## config.mk

```make
export PLATFORM = asap7
export DESIGN_NAME = inst_packet_loader
export DESIGN_NICKNAME = d
export VERILOG_FILES = /design/src/rtl/inst_packet_loader.sv
export SDC_FILE = /design/constraint.sdc
export NUM_CORES = 2
export LEC_CHECK = 0
export BUFFER_PORTS_ARGS = -buffer_cell BUFx2_ASAP7_75t_R
export CORE_MARGIN = 2
export CORE_UTILIZATION = 42
export CORNER = WC
export DETAILED_ROUTE_END_ITERATION = 7
export PLACE_DENSITY = 0.67
export SKIP_LAST_GASP = 1
export SLEW_MARGIN = 40
export SYNTH_ARGS = -nofsm -noshare
export SYNTH_HDL_FRONTEND = slang
export SYNTH_SLANG_ARGS = --single-unit
```

## constraint.sdc

```tcl
# times in ps, capacitances in fF
create_clock -name clk -period 1180 [get_ports clk]
set_input_delay 118 -clock clk [delete_from_list [all_inputs] [get_ports clk]]
set_output_delay 118 -clock clk [all_outputs]
set_load 2 [all_outputs]
```

## src/rtl/inst_packet_loader.sv

```systemverilog
// Writer side of the VLIW instruction store: packs SLOTS 32-bit words per packet and
// writes consecutive packets into instruction memory starting at a latched base index.
module inst_packet_loader #(
    parameter int INST_MEM_SIZE = 1024,
    parameter int SLOTS         = 10,
    parameter int INST_SIZE     = SLOTS * 32
) (
    input  logic                 clk,
    input  logic                 rst,
    input  logic                 start,
    input  logic [31:0]          base_addr,
    input  logic [31:0]          pkt_count,
    input  logic [31:0]          word_in,
    input  logic                 word_valid,
    output logic                 word_ready,
    output logic                 mem_we,
    output logic [31:0]          mem_addr,
    output logic [INST_SIZE-1:0] mem_wdata,
    output logic                 busy,
    output logic                 done,
    output logic                 error
);

    localparam int SLOT_W = $clog2(SLOTS);
    localparam int BUF_W  = (SLOTS - 1) * 32;

    typedef enum logic [1:0] {IDLE, COLLECT, WRITE, DONE} state_t;

    state_t             state, state_next;
    logic [31:0]        base, count, written;
    logic [SLOT_W-1:0]  slot;
    logic [BUF_W-1:0]   buffer;
    logic               last_word;

    // Range check is done one bit wider so a huge base cannot wrap into range.
    function automatic logic fits(input logic [31:0] b, input logic [31:0] c);
        logic [32:0] end_idx;
        end_idx = {1'b0, b} + {1'b0, c};
        return end_idx <= 33'(INST_MEM_SIZE);
    endfunction

    assign last_word = (slot == SLOT_W'(SLOTS - 1));

    always_comb begin
        state_next = state;
        word_ready = 1'b0;
        mem_we     = 1'b0;
        busy       = 1'b0;
        done       = 1'b0;
        case (state)
            IDLE: begin
                if (start) begin
                    if (pkt_count == 32'd0)
                        state_next = DONE;
                    else if (fits(base_addr, pkt_count))
                        state_next = COLLECT;
                end
            end
            COLLECT: begin
                word_ready = 1'b1;
                busy       = 1'b1;
                if (word_valid && last_word)
                    state_next = WRITE;
            end
            WRITE: begin
                mem_we     = 1'b1;
                busy       = 1'b1;
                state_next = (written + 32'd1 == count) ? DONE : COLLECT;
            end
            DONE: begin
                done       = 1'b1;
                state_next = IDLE;
            end
            default: state_next = IDLE;
        endcase
    end

    always_ff @(posedge clk) begin
        if (rst) begin
            state     <= IDLE;
            base      <= '0;
            count     <= '0;
            written   <= '0;
            slot      <= '0;
            buffer    <= '0;
            mem_addr  <= '0;
            mem_wdata <= '0;
            error     <= 1'b0;
        end else begin
            state <= state_next;
            error <= 1'b0;
            case (state)
                IDLE: begin
                    if (start) begin
                        base    <= base_addr;
                        count   <= pkt_count;
                        written <= '0;
                        slot    <= '0;
                        if (pkt_count != 32'd0 && !fits(base_addr, pkt_count))
                            error <= 1'b1;
                    end
                end
                COLLECT: begin
                    // Slot 0 ends up in the top bits because earlier words shift upward.
                    if (word_valid) begin
                        if (last_word) begin
                            mem_wdata <= {buffer, word_in};
                            mem_addr  <= base + written;
                            slot      <= '0;
                        end else begin
                            buffer <= {buffer[BUF_W-33:0], word_in};
                            slot   <= slot + SLOT_W'(1);
                        end
                    end
                end
                WRITE: written <= written + 32'd1;
                default: ;
            endcase
        end
    end

endmodule
```

Yosys cells after proc, flatten, opt, wreduce, memory -nomap -nowiden
Cells that the tools add are included.

Add/subtract/negate cells: 4. Order comparisons: 1. Eq/ne operators: 9. Multiplexer cells: 17. Bitwise logic cells: 3. Reductions and logical operators: 16.

Operator list (number): $pmux 32 s2 (1); $add 32x32->33 (1); $le 33x11->1 const B (1); $add 32x1->32 const B (1); $add 32x32->32 (1); $eq 32x32->1 (1); $logic_not 32->1 (1); $mux 32 (1); $reduce_bool 32->1 (1); $mux 4 (3); $reduce_and 3->1 (4); $mux 2 (5); $pmux 2 s4 (1); $pmux 4 s2 (1); $ne 2x2->1 const B (3); $mux 1 (5); $add 4x1->4 const B (1); $eq 2x2->1 const B (2); $eq 4x4->1 const B (1); $reduce_and 2->1 (2); $reduce_bool 2->1 (2); $ne 3x3->1 const B (1); $not 1->1 (3); $reduce_or 3->1 (1); 5 further kinds (6).

Register bits: 743. Input port bits: 100. Output and inout bits: 357. Word-level logic and storage cells: 59.

Logic depth before layout (Yosys ltp)
Depth in word-level cells: 6. Mapped depth: 16. Depth with buffers taken out: 15.

Worst setup path before layout
No wires, ideal clock.

Path type: reg2reg. Start: register written[4]. End: register state[1]. Setup time: 29.9 ps. Arrival time: 836.4 ps. Required time: 1150.1 ps. Setup slack: 313.8 ps. Stages on the path, launching flop included: 15. Path buffers: 3. Clock period less this slack: 866.2 ps. Path through: DFFHQNx1 -> BUFx4f -> OR5x1 -> OR4x1 -> BUFx6f -> OR2x2 -> BUFx4f -> OR3x1 -> OR5x1 -> OR3x1 -> OR2x2 -> XNOR2x1 -> OR5x1 -> OR5x1 -> AOI221x1.

Word-level cells in the longest chain between the ends: 4.

Ends and longest elaborated chain: start: declaration (RTL line 30) `logic [31:0] base, count, written;`; start signal: assignment (RTL line 116) `WRITE: written <= written + 32'd1;`; $add 32x1->32 (RTL line 68) `state_next = (written + 32'd1 == count) ? DONE : COLLECT;`; $eq 32x32->1 (RTL line 68); $mux 2 (RTL line 68); $pmux 2 s4 (RTL line 50) `case (state)`; end signal: assignment (RTL line 90) `state <= state_next;`; end: declaration (RTL line 29) `state_t state, state_next;`.

Every way passes these cells. A chain may end at the register's enable or synchronous reset.

Final worst setup path
Start: register written[3]. End: register state[1].

The elaborated chain is that of the path after synthesis.

==> flow_summary.json <==
{
  "status": "finished clean",
  "grt_start_max_net_pins": 130,
  "cts_setup_buffers": 0,
  "finalNetCount": 4207,
  "pwr-share-clk_pct": 39.9,
  "dieWidth_um": 40.0,
  "fin_crit_sh_pct": 80.6,
  "hold_end": "base[6]",
  "hpwl_mm": 9.02,
  "n_antenna_cell": 0,
  "intPower_mw": 0.864,
  "worstPathArrival_ps": 1064,
  "drv_cap": 0,
  "vdd_ir_drop_max_v": 0.00138,
  "cts_resized": 0,
  "async_flop_share_pct": 0,
  "clk_pin_slew_ps": 24,
  "reg2regPathDepth": 11,
  "first_pass_iters": 5,
  "synth_flop_cell": "DFFHQNx1",
  "min_path_cells": 2,
  "ff2ff_setup_slack_ps": 229,
  "avgSynthCellArea_um2": 0.123,
  "place.gp.congestion": 0.564,
  "rows": 132,
  "ys_seq_elements": 743,
  "end_kind": "flop",
  "crit_type": "reg -> reg",
  "drv_slew": 0,
  "setup_tns_ps": 0,
  "area_delta_synth_final_pct": 2.54,
  "cp_data_required_time_ps": 1293,
  "via_count": 33956,
  "relSlewSlack_pct": 42.6,
  "initial_core_util_pct": 42.5,
  "worst_r2r_endpoint": "state[1]",
  "grt_overflow_total": 0,
  "synth_nets": 4520,
  "clkLatencyLatePin_ps": 153,
  "fin_area_um2": 559,
  "htreeDepth": 2,
  "via_per_inst": 7.60,
  "numCtsBuffers": 44,
  "wl_mm": 12.0,
  "p_switching_mw": 0.258,
  "synth_area_um2": 545,
  "cts_buffer_depth": 3,
  "first_iter_violations": 1199,
  "finalHoldViolations": 0,
  "period_needed_ps": 951,
  "io_buffers": 456,
  "layout-drive-gt1-share_pct": 42.4,
  "gr-usage-all-layers_pct": 8.55,
  "grt_pass1_wl_mm": 17.5,
  "grt_pass1_vias": 29415,
  "pwr-share-seq_pct": 52.8,
  "powerDensity_nw_per_um2": 2020,
  "dpl_cell_area_um2": 532,
  "worstReg2RegStart": "written[3]",
  "cts_hold_buf": 7,
  "drc": 0,
  "hp-class": "in -> reg",
  "pin_count": 457,
  "finClkSkew_ps": 22.8,
  "setup_viol": 0,
  "crit_fanout": 11,
  "cts_sinks": 743,
  "cp-startpoint": "written[3]",
  "p_leak_nw": 8000,
  "root_buffer": "BUFx8",
  "ys_types": 41,
  "power_frac_comb_pct": 7.3,
  "fmax_mhz": 1050,
  "syn_inst": 4418,
  "cp-start-kind": "flop",
  "cts_tree": "built",
  "worstHoldStart": "base_addr[6]",
  "ys_seq_area_share_pct": 39.7,
  "wire_per_inst_um": 2.68,
  "fp.dieH_um": 40.0,
  "worst_pin_slew_ps": 184,
  "core_um2": 1280,
  "switching_share_pct": 22.9,
  "yosysWarnings": 1,
  "drtAntennaViolNets": 0,
  "die_area_um2": 1600,
  "rsz0062_at_grt": "no"
}
-- logic make-up (layout without fill, tap and decap cells) --
| group | after synthesis | in the layout | synth area share, % |
|---|---|---|---|
| buffers and inverters | 1505 | 1224 | 17.0 |
| AOI/OAI and AO/OA | 983 | 983 | 21.2 |
| and+or+nand+nor | 974 | 974 | 16.0 |
| DFF | 743 | 743 | 39.7 |
| xor gates and xnor gates | 170 | 170 | 5.00 |
| adders and majority gates | 43 | 43 | 1.06 |
-- placed cells by master, fill, tap and decap left out, types with 48 or more instances in the layout --
cell / n
INVx1: 590
XOR2x2: 82
BUFx16f: 64
OA21x2: 61
AO22x1: 73
XNOR2x2: 87
BUFx2: 487
OA211x2: 674
AND2x2: 64
OR3x1: 48
OR2x2: 90
NAND2x1: 636
AO21x1: 77
DFFHQNx1: 743
-- through the flow --
stage	instances	hold slack [ps]	util, %	power, mW	worst slack, ps
floorplan	4418	94.8	-	0.682	314
global placement	4327	98.4	41.0	0.694	258
detailed placement	4355	99.1	41.5	0.696	250
CTS	4440	0.530	43.1	1.13	227
global route	4468	0.485	43.6	1.16	203
finish	4468	16.2	43.6	1.13	229
-- power by group through the flow --
stage	Sequential, mW	Clock [mW]	Combinational [mW]
after floorplan	0.616	0	0.0660
after global placement	0.617	0	0.0773
after detailed placement	0.617	0	0.0793
after CTS	0.597	0.457	0.0798
after global routing	0.596	0.475	0.0856
final	0.597	0.451	0.0823
-- critical path, cell delays in order, from the launching register on --
cell	delay (ps)
DFFHQNx1	128
OR5x1	104
OR4x1	104
OR2x2	68
OR3x1	72
OR5x1	101
OR3x1	75
OR2x2	55
XNOR2x1	32
OR5x1	62
OR5x1	80
AOI221x1	25
-- per-layer routing --
metal,wire length [um],track usage [%],vias to the layer above
M6,0,0,0
M5,481,2.19,0
M7,0,0,-
M1,-,-,13248
M2,4840,20.3,18636
M4,1070,2.63,347
M3,5580,16.6,1725
-- area by class of cell --
type | instances | area (um2)
Fill cell | 6075 | 723
Multi-Input combinational cell | 2170 | 236
Sequential cell | 743 | 217
Timing Repair Buffer | 554 | 51.1
Inverter | 592 | 26.0
Clock buffer | 63 | 16.2
Tap cell | 331 | 9.65
Clock inverter | 15 | 3.56
-- worst max-delay path by stage --
| stage | endpoint | slack, ps | cells after the start |
|---|---|---|---|
| CTS | state[1] | 227 | 11 |
| floorplan | state[1] | 314 | 14 |
| global route | state[1] | 203 | 11 |
| global placement | state[1] | 258 | 11 |
| finish | state[1] | 229 | 11 |
| detailed placement | state[1] | 250 | 11 |
-- synth_stat cells, types with 3 or more instances --
cell / instances / area, um2
AO32x1: 5 / 0.583
AND5x1: 7 / 0.816
NOR2x1: 25 / 2.19
BUFx2: 908 / 66.2
OR2x2: 90 / 7.87
AOI21x1: 30 / 3.50
XOR2x2: 82 / 13.2
AOI221x1: 3 / 0.612
OR5x1: 12 / 1.40
OR3x1: 48 / 4.20
AND2x2: 64 / 5.60
OAI21x1: 11 / 1.28
NOR3x1: 6 / 0.962
AO21x1: 77 / 6.74
INVx1: 592 / 25.9
OR4x1: 25 / 2.55
OA22x2: 7 / 1.02
NAND2x1: 636 / 55.6
OA21x2: 61 / 6.23
MAJx2: 41 / 5.38
AO22x1: 73 / 9.58
OA211x2: 674 / 78.6
DFFHQNx1: 743 / 217
AND4x1: 26 / 2.65
AOI211x1: 4 / 0.700
AND3x1: 28 / 2.45
XNOR2x2: 87 / 14.0
OA31x2: 7 / 1.53
NAND3x1: 7 / 1.12
AO221x1: 14 / 2.04
OAI22x1: 9 / 1.31
-- registers in the layout (all words and copies together) (netlist names) --
register,flops
mem_wdata,320
buffer,288
count,32
error,1
base,32
mem_addr,32
slot,4
written,32
state,2
(Power assumes the default switching activity.)
